`config.mk`:
```
export PLATFORM = asap7
export DESIGN_NAME = if_pc_ctrl
export DESIGN_NICKNAME = d
export VERILOG_FILES = /design/src/rtl/if_pc_ctrl_pkg.sv /design/src/rtl/if_pc_ctrl_ifid.sv /design/src/rtl/if_pc_ctrl.sv
export SDC_FILE = /design/constraint.sdc
export NUM_CORES = 1
export LEC_CHECK = 0
export BUFFER_PORTS_ARGS = -buffer_cell BUFx2_ASAP7_75t_R
export CAP_MARGIN = 0
export CELL_PAD_IN_SITES_DETAIL_PLACEMENT = 0
export CELL_PAD_IN_SITES_GLOBAL_PLACEMENT = 1
export CORE_ASPECT_RATIO = 2
export CORE_MARGIN = 1.5
export CORE_UTILIZATION = 41
export CORNER = BC
export DETAILED_ROUTE_END_ITERATION = 8
export GPL_TIMING_DRIVEN = 0
export MAX_ROUTING_LAYER = M5
export PLACE_DENSITY = 0.9
export SYNTH_ARGS = -nofsm -noshare
export SYNTH_HDL_FRONTEND = slang
export SYNTH_HIERARCHICAL = 1
export SYNTH_MINIMUM_KEEP_SIZE = 0
export SYNTH_SLANG_ARGS = --single-unit
```
`constraint.sdc`:
```
# times in ps, capacitances in fF
create_clock -name clk -period 550 [get_ports clk]
set_input_delay 82.5 -clock clk [delete_from_list [all_inputs] [get_ports clk]]
set_output_delay 82.5 -clock clk [all_outputs]
set_load 1 [all_outputs]
```
`src/rtl/if_pc_ctrl_pkg.sv`:
```
// Shared widths, reset PC, FSM encodings and the IF/ID payload type for the fetch PC controller.
// Optional feature macro used by if_pc_ctrl: IFU_PERF_CNT_EN.
package if_pc_ctrl_pkg;

    localparam int PC_WIDTH    = 64;
    localparam int INSTR_WIDTH = 32;

    localparam logic [PC_WIDTH-1:0] RESET_PC_DEFAULT = 64'h0000_0000_8000_0000;

    localparam logic [0:0] IFC_ST_RUN       = 1'b0;
    localparam logic [0:0] IFC_ST_WAIT_TRAP = 1'b1;

    typedef struct packed {
        logic [PC_WIDTH-1:0]    pc;
        logic [INSTR_WIDTH-1:0] instr;
        logic                   prdt_taken;
        logic                   pc_misalign;
        logic                   bus_err;
    } ifid_payload_t;

    function automatic logic fetch_fault(input logic pc_misalign, input logic bus_err);
        return pc_misalign | bus_err;
    endfunction

endpackage

```
`src/rtl/if_pc_ctrl_ifid.sv`:
```
// IF/ID pipeline register: load captures a new fetch, clear drops valid while the payload holds.
module ifid_reg
    import if_pc_ctrl_pkg::*;
(
    input  logic          clk,
    input  logic          rst,
    input  logic          load,
    input  logic          clear,
    input  ifid_payload_t d,
    output logic          valid,
    output ifid_payload_t q
);

    // Load wins over clear; the payload is left untouched when the slot is cleared.
    always_ff @(posedge clk or posedge rst) begin
        if (rst) begin
            valid <= 1'b0;
            q     <= '0;
        end else if (load) begin
            valid <= 1'b1;
            q     <= d;
        end else if (clear) begin
            valid <= 1'b0;
            q     <= q;
        end else begin
            valid <= valid;
            q     <= q;
        end
    end

endmodule

```
`src/rtl/if_pc_ctrl.sv`:
```
// Fetch PC register, RUN/WAIT_TRAP sequencing and IF/ID register for the pipe core.
// Defining IFU_PERF_CNT_EN adds fetch/redirect/stall performance counters.
module if_pc_ctrl
    import if_pc_ctrl_pkg::*;
#(
    parameter logic [PC_WIDTH-1:0] RESET_PC = RESET_PC_DEFAULT
) (
    input  logic                   clk,
    input  logic                   rst,
    output logic [PC_WIDTH-1:0]    IF_pc_o,
    input  logic [PC_WIDTH-1:0]    ifu_pc_next_i,
    input  logic [INSTR_WIDTH-1:0] ifu_instr_i,
    input  logic                   ifu_prdt_taken_i,
    input  logic                   ifu_pc_misalign_i,
    input  logic                   ifu_bus_err_i,
    input  logic                   ex_redir_i,
    input  logic [PC_WIDTH-1:0]    ex_redir_pc_i,
    input  logic                   trap_redir_i,
    input  logic [PC_WIDTH-1:0]    trap_redir_pc_i,
    input  logic                   id_ready_i,
    output logic                   ID_valid_o,
    output logic [PC_WIDTH-1:0]    ID_pc_o,
    output logic [INSTR_WIDTH-1:0] ID_instr_o,
    output logic                   ID_prdt_taken_o,
    output logic                   ID_pc_misalign_o,
    output logic                   ID_bus_err_o
`ifdef IFU_PERF_CNT_EN
    ,
    output logic [63:0]            perf_fetch_cnt_o,
    output logic [63:0]            perf_redir_cnt_o,
    output logic [63:0]            perf_stall_cnt_o
`endif
);

    logic [PC_WIDTH-1:0] pc_r;
    logic [PC_WIDTH-1:0] pc_nxt_s;
    logic [0:0]          state_r;
    logic [0:0]          state_nxt_s;
    logic                accept_s;
    logic                load_s;
    logic                clear_s;
    logic                stall_s;
    ifid_payload_t       fetch_s;
    ifid_payload_t       ifid_q_s;

    assign accept_s = ~ID_valid_o | id_ready_i;

    assign fetch_s.pc          = pc_r;
    assign fetch_s.instr       = ifu_instr_i;
    assign fetch_s.prdt_taken  = ifu_prdt_taken_i;
    assign fetch_s.pc_misalign = ifu_pc_misalign_i;
    assign fetch_s.bus_err     = ifu_bus_err_i;

    // Redirect priority (trap over EX), then fetch/stall in RUN, drain-only in WAIT_TRAP.
    always_comb begin
        pc_nxt_s    = pc_r;
        state_nxt_s = state_r;
        load_s      = 1'b0;
        clear_s     = 1'b0;
        stall_s     = 1'b0;
        if (trap_redir_i) begin
            pc_nxt_s    = trap_redir_pc_i;
            clear_s     = 1'b1;
            state_nxt_s = IFC_ST_RUN;
        end else if (ex_redir_i) begin
            pc_nxt_s    = ex_redir_pc_i;
            clear_s     = 1'b1;
            state_nxt_s = IFC_ST_RUN;
        end else begin
            case (state_r)
                IFC_ST_RUN: begin
                    if (accept_s) begin
                        pc_nxt_s = ifu_pc_next_i;
                        load_s   = 1'b1;
                        if (fetch_fault(ifu_pc_misalign_i, ifu_bus_err_i)) begin
                            state_nxt_s = IFC_ST_WAIT_TRAP;
                        end else begin
                            state_nxt_s = IFC_ST_RUN;
                        end
                    end else begin
                        stall_s = 1'b1;
                    end
                end
                IFC_ST_WAIT_TRAP: begin
                    clear_s = id_ready_i;
                end
                default: begin
                    state_nxt_s = IFC_ST_RUN;
                end
            endcase
        end
    end

    // PC and FSM state registers.
    always_ff @(posedge clk or posedge rst) begin
        if (rst) begin
            pc_r    <= RESET_PC;
            state_r <= IFC_ST_RUN;
        end else begin
            pc_r    <= pc_nxt_s;
            state_r <= state_nxt_s;
        end
    end

    ifid_reg u_ifid (
        .clk   (clk),
        .rst   (rst),
        .load  (load_s),
        .clear (clear_s),
        .d     (fetch_s),
        .valid (ID_valid_o),
        .q     (ifid_q_s)
    );

    assign IF_pc_o          = pc_r;
    assign ID_pc_o          = ifid_q_s.pc;
    assign ID_instr_o       = ifid_q_s.instr;
    assign ID_prdt_taken_o  = ifid_q_s.prdt_taken;
    assign ID_pc_misalign_o = ifid_q_s.pc_misalign;
    assign ID_bus_err_o     = ifid_q_s.bus_err;

`ifdef IFU_PERF_CNT_EN
    // Free-running wrapping event counters.
    always_ff @(posedge clk or posedge rst) begin
        if (rst) begin
            perf_fetch_cnt_o <= 64'd0;
            perf_redir_cnt_o <= 64'd0;
            perf_stall_cnt_o <= 64'd0;
        end else begin
            perf_fetch_cnt_o <= perf_fetch_cnt_o + {63'd0, load_s};
            perf_redir_cnt_o <= perf_redir_cnt_o + {63'd0, (trap_redir_i | ex_redir_i)};
            perf_stall_cnt_o <= perf_stall_cnt_o + {63'd0, stall_s};
        end
    end
`endif

endmodule

```
==> flow_summary_export.csv, run 1 <==
group,metric,value,unit
clocking,cts_setup_buffers,0,
route,vias,9231,
timing,setup_viol,0,
worst_setup_path,critical_path_buf_inv_count,5,
floorplan,die_x,14.7,um
layout,instances_no_fill,1486,
grt,grt_start_max_net_pins,40,
worst_setup_path,reg2reg_to,"u_ifid/q[12]",
grt,grt_pass1_wl,5.10,mm
worst_setup_path,r2r_start,"u_ifid/valid",
synth,yosysSeqAreaShare,0.554,
timing,rsz0062_at_grt,"no",
synth,synth_area_per_cell,0.156,um^2
placement,dp_hpwl,2.90,mm
timing,fin_ws,306,ps
worst_setup_path,critPathSlowestCell,"DFFASRHQNx1",
placement,place_inst,1455,
worst_setup_path,cp_num_cells,9,
route,routedLengthm2,1.17,mm
timing,hold_viol,0,
clocking,cts_buffer_depth,2,
route,ant_nets,0,
synth,synthTopCellsByCount,"INVx1, DFFASRHQNx1, OA21x2, NAND2x1, AO22x1",
worst_setup_path,cpLargestDelayFamily,"buffers and inverters",
floorplan,start_util,0.417,
worst_setup_path,critical_path.max_fanout,10,
synth,async_reset_ff_frac,1.00,
layout,nNetsFinal,1534,
clocking,clk_pin_slew,10,ps
floorplan,die_h,26.5,um
timing,skew,6.87,ps
synth,synth.most_common_cell,"INVx1",
clocking,clock_latency,61,ps
grt,grt-ovfl-total,0,
pwr,p_leak,74.5,nW
grt,grt_usage,0.140,
pwr,power.density,8980,mW/mm^2
worst_setup_path,slowest_delay,45,ps
job,max_cap_violations,0,
route,route.m4.wl,446,um
route,drc,0,
layout,antenna_cells,0,
route,dr.max_layer_used,"M5",
status,status,"completed",
synth,netlist_top_cells_area,"DFFASRHQNx1, OA21x2, NAND2x1, AO22x1, AO221x2",
timing,max-slew-margin-rel,0.580,
clocking,cts_root_buffer,"BUFx8",
worst_setup_path,rr_worst_depth,9,
timing,fmax,4100,MHz
worst_setup_path,cp-startpoint,"u_ifid/valid",
clocking,cts_resized,0,
synth,yosysUniqueCellTypes,23,
pwr,ir_drop,0.00363,V
route,first_iter_violations,265,
worst_setup_path,cp.arrival,288,ps
placement,io_buffers,395,
synth,syn-cell-area,113,um^2
clocking,cts_buffers,17,
floorplan,rows,86,
clocking,hold_buffers,0,
worst_setup_path,endpoint_kind,"flip-flop",
timing,fin_crit,244,ps
worst_setup_path,cp_cell_sequence,"INVx1 > INVx2 > OA21x2 > AND3x1 > BUFx2 > INVx3 > BUFx2 > NAND2x1 > OA21x2",
layout,stdcell_area,162,um^2
worst_setup_path,worstSetupStartpointType,"flip-flop",
placement,pre_cts_slack,279,ps
timing,worstMarginPinSlew,134,ps
grt,grt_pass1_vias,8904,
timing,fin_crit_sh,0.443,
synth,yosys_most_used_dff,"DFFASRHQNx1",
worst_setup_path,crit_type,"flip-flop to flip-flop",
clocking,htreeDepth,4,
worst_hold_path,hp-class,"input port to flip-flop",
route,vias_per_cell,6.21,
synth,yosys_register_bits,165,
synth,yosysWarnings,33,
clocking,cts_tree,"built",
layout,syn_to_final_growth,43.5,%
synth,synth_top_cell_by_area,"DFFASRHQNx1",
floorplan,core-area,271,um^2
synth,postSynthCellCount,722,
route,first_pass_iters,4,
floorplan,ios,396,
timing,tns,0,ps
worst_setup_path,endpoint,"u_ifid/q[12]",
synth,synth_top_area_frac,0.554,
clocking,cts_sinks,165,
layout,drive_gt1_frac,0.481,
placement,place_congestion,0.658,
floorplan,die_area,390,um^2
worst_setup_path,required,594,ps
route,routedWlPerCell,2.37,um
route,routed_wl,3.52,mm
timing,slew_violations,0,
worst_setup_path,ff2ff_setup_slack,306,ps
placement,place_area,155,um^2
route,m3WireLength,1.66,mm
-- worst min path at each step --
stage / from / end / slack (ps) / cells past startpoint
CTS: ifu_instr_i[1] / u_ifid/q[4] / 33 / 2
floorplan: u_ifid/valid / u_ifid/valid / 37 / 1
global placement: u_ifid/valid / u_ifid/valid / 38 / 1
detailed placement: u_ifid/valid / u_ifid/valid / 39 / 1
global route: ifu_pc_next_i[42] / IF_pc_o[42] / 33 / 2
finish: ifu_instr_i[1] / u_ifid/q[4] / 36 / 2
-- routing by layer --
layer / global-route usage / vias to the layer above
M1: - / 3377
M3: 0.216 / 769
M7: - / -
M2: 0.211 / 4891
M4: 0.0562 / 194
M5: 0.0477 / 0
M6: - / 0
-- final cells by class --
type	count	area (um^2)
tie	165	7.22
timing repair buffer	398	29.8
tap	172	5.02
fill	1467	109
inverter	171	7.55
sequential	165	62.5
multi-input combinational	337	38.2
clock inverter	5	0.437
clock buffer	26	6.75
buffer	47	4.42
-- where the power goes --
group | switching [mW] | total, mW | internal (mW)
Clock | 0.193 | 0.543 | 0.350
Sequential | 0.0470 | 0.537 | 0.490
Combinational | 0.169 | 0.374 | 0.205
Total | 0.408 | 1.45 | 1.04
-- registers in the layout (all words and copies together) (netlist names) --
name / cells
u_ifid/q: 99
IF_pc_o: 64
state_r: 1
u_ifid/valid: 1
-- logic make-up (layout without fill, tap and decap cells) --
family	after synthesis	after routing	share of synthesized area
flip-flops	165	165	0.554
AND/OR/NAND/NOR	105	105	0.0814
AO/OA/AOI/OAI	232	232	0.257
other	2	165	0.000775
buffers and inverters	218	647	0.106
-- placed cells by master (no fill, tap or decap), drive strengths merged --
| master | count |
|---|---|
| TIEHI | 165 |
| NOR2 | 1 |
| AO21 | 3 |
| OAI22 | 1 |
| DFFASRHQN | 165 |
| INV | 176 |
| OAI21 | 1 |
| AO22 | 62 |
| AOI21 | 1 |
| NAND2 | 99 |
| AO221 | 64 |
| AND2 | 1 |
| OR2 | 1 |
| OA21 | 100 |
| BUF | 471 |
| AND3 | 3 |
-- through the flow --
stage / hold slack [ps] / util / power (mW)
4_1_cts: 32.9 / 0.598 / 1.46
3_3_place_gp: 37.9 / 0.568 / 0.917
6_report: 36.2 / 0.598 / 1.45
2_1_floorplan: 37.0 / - / 0.762
5_1_grt: 32.7 / 0.598 / 1.50
3_5_place_dp: 39.3 / 0.571 / 0.921
(Power assumes the default switching activity.)
==> run 2, diff against run 1 <==
--- a/config.mk
+++ b/config.mk
@@ -11,12 +11,12 @@
 export CELL_PAD_IN_SITES_GLOBAL_PLACEMENT = 1
 export CORE_ASPECT_RATIO = 2
 export CORE_MARGIN = 1.5
-export CORE_UTILIZATION = 41
+export CORE_UTILIZATION = 38
 export CORNER = BC
 export DETAILED_ROUTE_END_ITERATION = 8
 export GPL_TIMING_DRIVEN = 0
 export MAX_ROUTING_LAYER = M5
-export PLACE_DENSITY = 0.9
+export PLACE_DENSITY = 0.84
 export SYNTH_ARGS = -nofsm -noshare
 export SYNTH_HDL_FRONTEND = slang
 export SYNTH_HIERARCHICAL = 1
==> constraint.sdc (replaced) <==
# times in ps, capacitances in fF
create_clock -name clk -period 255 [get_ports clk]
set_input_delay 38.25 -clock clk [delete_from_list [all_inputs] [get_ports clk]]
set_output_delay 38.25 -clock clk [all_outputs]
set_load 1 [all_outputs]
==> run 2 against run 1 <==
Net effect:
- cell area increased by 4.8%
- final cell count increased by 7.3%
- total power increased by 120%
- non-clock buffer count increased by 103
- via count increased by 4.6%
- sequential share of layout area decreased by 1.8 points
- utilization decreased by 1.7 points
- sequential power increased by 120%
- clock power increased by 120%
- combinational power increased by 130%
- worst setup slack got worse by 290 ps
- flip-flop and latch count unchanged
- critical endpoint is now u_ifid/q[4]
- highest routed layer unchanged
==> flow_summary_export.csv, run 2 (same netlist as run 1, synthesis figures left out) <==
group,metric,value,unit
status,status,"completed",
worst_setup_path,critical_path.max_fanout,10,
timing,whs,3.23,ps
layout,largest_register_ffs,99,
clocking,cts_buffers,17,
layout,postLayoutCoreUtil,0.581,
grt,grt_pass1_vias,9414,
placement,pre_cts_slack,18.8,ps
worst_setup_path,reg2reg_to,"u_ifid/q[4]",
clocking,cts_sinks,165,
route,drc,0,
pwr,seq_power_share,0.365,
timing,hold_viol,0,
route,routed_wl,3.61,mm
pwr,power,3.17,mW
floorplan,die_x,15.2,um
job,max_cap_violations,0,
timing,fin_ws,14.6,ps
grt,grt_start_max_net_pins,41,
layout,antenna_cells,0,
worst_setup_path,cp.arrival,284,ps
timing,max-slew-margin-rel,0.596,
worst_setup_path,crit_type,"flip-flop to flip-flop",
clocking,cts_root_buffer,"BUFx8",
pwr,combinationalPowerShare,0.265,
clocking,clk_pin_slew,10,ps
layout,syn_to_final_growth,50.4,%
clocking,clock_latency,61,ps
route,vias,9656,
timing,fin_crit_sh,0.943,
clocking,cts_resized,0,
timing,fin_crit,240,ps
clocking,hold_buffers,103,
clocking,htreeDepth,4,
floorplan,core-area,292,um^2
timing,rsz0062_at_grt,"no",
floorplan,ios,396,
grt,grt_pass1_wl,5.31,mm
route,first_iter_violations,286,
pwr,p_sw,0.907,mW
worst_setup_path,required,299,ps
placement,dp_hpwl,2.90,mm
pwr,swShare,0.286,
layout,final_common_cell,"BUFx2",
timing,fmax,4160,MHz
grt,grt_usage,0.135,
floorplan,die_area,415,um^2
route,ant_nets,0,
pwr,clkPwrFrac,0.370,
floorplan,die_h,27.4,um
layout,drive_gt1_frac,0.519,
route,first_pass_iters,6,
layout,nNetsFinal,1637,
floorplan,start_util,0.386,
placement,io_buffers,395,
clocking,cts_buffer_depth,2,
timing,setup_viol,0,
timing,skew,5.46,ps
clocking,cts_tree,"built",
pwr,p_leak,79.1,nW
route,routedWlPerCell,2.26,um
pwr,power.internal,2.27,mW
worst_setup_path,endpoint,"u_ifid/q[4]",
layout,largest_register,"u_ifid/q",
pwr,ir_drop,0.00591,V
route,vias_per_cell,6.05,
pwr,power.density,18700,mW/mm^2
grt,grt-ovfl-total,0,
worst_setup_path,r2r_start,"u_ifid/valid",
worst_setup_path,cp-startpoint,"u_ifid/valid",
timing,slew_violations,0,
worst_setup_path,endpoint_kind,"flip-flop",
layout,mostFrequentLayoutCells,"BUFx2, INVx1, DFFASRHQNx1, TIEHIx1, OA21x2",
timing,worstMarginPinSlew,129,ps
worst_setup_path,ff2ff_setup_slack,15,ps
worst_setup_path,rr_worst_depth,10,
placement,place_congestion,0.634,
worst_hold_path,hp-class,"input port to flip-flop",
floorplan,rows,89,
clocking,cts_setup_buffers,0,
worst_setup_path,worstSetupStartpointType,"flip-flop",
-- run 2: changes by cell type in the layout (fill, tap and decap cells not counted), sizes merged --
| cell | change |
|---|---|
| INV | +4 |
| BUF | +99 |
-- run 2: critical path, cell delays in order (launching register included) --
cell and delay (ps):
DFFASRHQNx1 45, INVx1 13, INVx2 8, OA21x2 18, AND3x1 23, BUFx2 25
INVx3 18, BUFx6f 22, BUFx12f 17, NAND2x1 10, OA21x2 16
-- run 2: stage by stage --
step / TNS, ps / instances / cell area (um^2)
after CTS: 0 / 1595 / 170
final: 0 / 1595 / 170
after global placement: -3959 / 1458 / 154
after detailed placement: 0 / 1461 / 155
after floorplan: 0 / 885 / 120
after global routing: 0 / 1595 / 170
-- run 2: worst min path at each step --
stage                                 start  cells past startpoint           end  slack [ps]
after detailed placement       u_ifid/valid                      1  u_ifid/valid          38
after CTS                 ex_redir_pc_i[43]                      3   IF_pc_o[43]         0.3
final                        ifu_instr_i[6]                      3   u_ifid/q[9]           3
after global routing        ifu_instr_i[12]                      3  u_ifid/q[15]        0.02
after floorplan                u_ifid/valid                      1  u_ifid/valid          37
after global placement         u_ifid/valid                      1  u_ifid/valid          38
-- run 2: power groups by stage --
| stage | clock network, mW | logic (mW) | registers, mW |
|---|---|---|---|
| after floorplan | 0 | 0.475 | 1.17 |
| after global placement | 0 | 0.800 | 1.18 |
| after detailed placement | 0 | 0.810 | 1.18 |
| after CTS | 1.19 | 0.850 | 1.16 |
| after global routing | 1.22 | 0.889 | 1.17 |
| final | 1.17 | 0.842 | 1.16 |
-- run 2: per-layer routing --
layer / routed length [um] / GRT usage / vias up
M5: 214 / 0.0462 / 0
M7: 0 / - / -
M3: 1700 / 0.205 / 726
M4: 414 / 0.0503 / 186
M2: 1290 / 0.208 / 5161
M1: - / - / 3583
M6: 0 / - / 0
-- run 2: layout make-up --
class                   instances  area (um^2)
clock inverters                 9        0.787
repair buffers                501         37.3
inverters                     171         7.55
tie cells                     165         7.22
multi-input cells             337         38.2
plain buffers                  47         4.42
flip-flops and latches        165         62.5
well taps                     178         5.19
clock buffers                  22         6.42
fillers                      1517          122
==> run 3, diff against run 2 <==
--- a/config.mk
+++ b/config.mk
@@ -7,11 +7,9 @@
 export LEC_CHECK = 0
 export BUFFER_PORTS_ARGS = -buffer_cell BUFx2_ASAP7_75t_R
 export CAP_MARGIN = 0
-export CELL_PAD_IN_SITES_DETAIL_PLACEMENT = 0
-export CELL_PAD_IN_SITES_GLOBAL_PLACEMENT = 1
 export CORE_ASPECT_RATIO = 2
 export CORE_MARGIN = 1.5
-export CORE_UTILIZATION = 38
+export CORE_UTILIZATION = 49
 export CORNER = BC
 export DETAILED_ROUTE_END_ITERATION = 8
 export GPL_TIMING_DRIVEN = 0
==> run 3 against run 2 <==
Net effect:
- hold slack got worse by 1.4 ps
- clock-buffer cell count up 2
- sequential share of layout area is essentially flat
==> flow_summary_export.csv, run 3 (same netlist as run 1, synthesis figures left out) <==
group,metric,value,unit
timing,skew,5.66,ps
worst_setup_path,critical_path_buf_inv_count,6,
layout,instances_no_fill,1575,
route,routedWlPerCell,2.25,um
layout,final_common_cell,"BUFx2",
route,m3WireLength,1.70,mm
clocking,htreeDepth,4,
worst_setup_path,slowest_delay,46,ps
route,first_pass_iters,4,
layout,drive_gt1_frac,0.519,
route,routedLengthm2,1.09,mm
job,max_cap_violations,0,
route,first_iter_violations,275,
timing,fmax,4160,MHz
floorplan,die_h,24.5,um
worst_setup_path,cpLargestDelayFamily,"buffers and inverters",
layout,nNetsFinal,1637,
layout,antenna_cells,0,
worst_setup_path,rr_worst_depth,10,
clocking,clk_pin_slew,11,ps
layout,largest_register,"u_ifid/q",
layout,largest_register_ffs,99,
worst_hold_path,hp-class,"input port to flip-flop",
layout,mostFrequentLayoutCells,"BUFx2, INVx1, DFFASRHQNx1, TIEHIx1, OA21x2",
timing,fin_crit_sh,0.943,
worst_setup_path,critPathSlowestCell,"DFFASRHQNx1",
placement,place_congestion,0.674,
route,routed_wl,3.54,mm
clocking,cts_root_buffer,"BUFx8",
worst_hold_path,holdPathStages,3,
worst_setup_path,critical_path.max_fanout,10,
route,vias_per_cell,6.31,
timing,fin_crit,240,ps
clocking,cts_buffers,17,
worst_setup_path,crit_type,"flip-flop to flip-flop",
pwr,ir_drop,0.0107,V
timing,setup_viol,0,
clocking,clock_latency,60,ps
placement,io_buffers,395,
clocking,cts_buffer_depth,2,
worst_setup_path,cp.arrival,285,ps
placement,dp_hpwl,2.80,mm
floorplan,die_x,13.7,um
worst_setup_path,worstSetupStartpointType,"flip-flop",
worst_setup_path,endpoint_kind,"flip-flop",
timing,hold_viol,0,
layout,syn_to_final_growth,50.3,%
layout,postLayoutCoreUtil,0.743,
timing,rsz0062_at_grt,"no",
pwr,p_leak,79.4,nW
grt,grt-ovfl-total,0,
timing,worstMarginPinSlew,132,ps
grt,grt_start_max_net_pins,41,
grt,grt_pass1_wl,5.28,mm
route,vias,9932,
floorplan,die_area,336,um^2
clocking,cts_sinks,165,
status,status,"completed",
placement,place_inst,1441,
clocking,cts_tree,"built",
worst_setup_path,cp_common_cell,"OA21x2",
floorplan,ios,396,
timing,max-slew-margin-rel,0.589,
timing,slew_violations,0,
worst_setup_path,cp_num_cells,10,
route,drc,0,
grt,grt_usage,0.163,
route,ant_nets,0,
route,route.m4.wl,497,um
grt,grt_pass1_vias,9655,
worst_setup_path,required,299,ps
floorplan,rows,79,
pwr,power.density,19000,mW/mm^2
floorplan,start_util,0.495,
worst_setup_path,cp_cell_sequence,"INVx1 > INVx2 > OA21x2 > AND3x1 > BUFx2 > INVx3 > BUFx6f > BUFx12f > NAND2x1 > OA21x2",
floorplan,core-area,228,um^2
run 3: cell count changes in the layout (fill, tap and decap cells not counted), sizes merged:
cell,previous run,this run
INV,180,177
BUF,570,572
CKINVDC,0,1
run 3: report_power, final:
| group | switching (mW) | internal [mW] |
|---|---|---|
| logic | 0.378 | 0.468 |
| clock network | 0.430 | 0.783 |
| registers | 0.102 | 1.06 |
| total | 0.910 | 2.31 |
run 3: layout make-up:
cell class                      instances  area, um^2
Sequential cell                       165        62.5
Fill cell                            1018        58.5
Multi-Input combinational cell        337        38.2
Timing Repair Buffer                  501        37.3
Inverter                              171        7.55
Tie cell                              165        7.22
Clock buffer                           24        6.82
Tap cell                              158        4.61
Buffer                                 47        4.42
Clock inverter                          7       0.875
run 3: through the flow:
step                      hold WS (ps)  setup slack [ps]  setup TNS, ps  power (mW)  instance area (um^2)
after floorplan                   37.0              33.2              0        1.64                   120
final                             1.81              14.6              0        3.22                   170
after global routing             0.806              5.31              0        3.31                   170
after detailed placement          39.3              20.9              0        1.98                   154
after global placement            38.0             -36.5          -3192        1.97                   153
after CTS                         1.62              17.4              0        3.23                   170
run 3: repair_timing:
| item | CTS | global route |
|---|---|---|
| gates resized for setup | 0 | 0 |
| setup buffers | 0 | 0 |
| endpoints found under the hold margin | 103 | 0 |
| endpoints found under the setup margin | 0 | 0 |
| hold buffers | 103 | 0 |
run 3: path summary, 6_finish.rpt:
| check | from | endpoint | slack, ps |
|---|---|---|---|
| max | u_ifid/valid | u_ifid/q[5] | 15 |
| min | ifu_instr_i[4] | u_ifid/q[7] | 2 |
| max reg2reg | u_ifid/valid | u_ifid/q[5] | 15 |
| min reg2reg | u_ifid/valid | u_ifid/valid | 42 |
| max in group asynchronous | rst | u_ifid/q[93] | 158 |
| min in group asynchronous | rst | IF_pc_o[39] | 11 |
run 3: layer usage:
metal  part of all wire  vias to the layer above  global-route usage
M4                 0.14                      217              0.0594
M7                    0                        -                   -
M6                    0                        0                   -
M1                    -                     3583                   -
M5                0.071                        0              0.0552
M2                 0.31                     5131               0.243
M3                 0.48                     1001               0.258
run 3: tightest hold or removal path, cell delays in order:
cell and delay, ps:
BUFx2 11, BUFx2 12, OA21x2 15
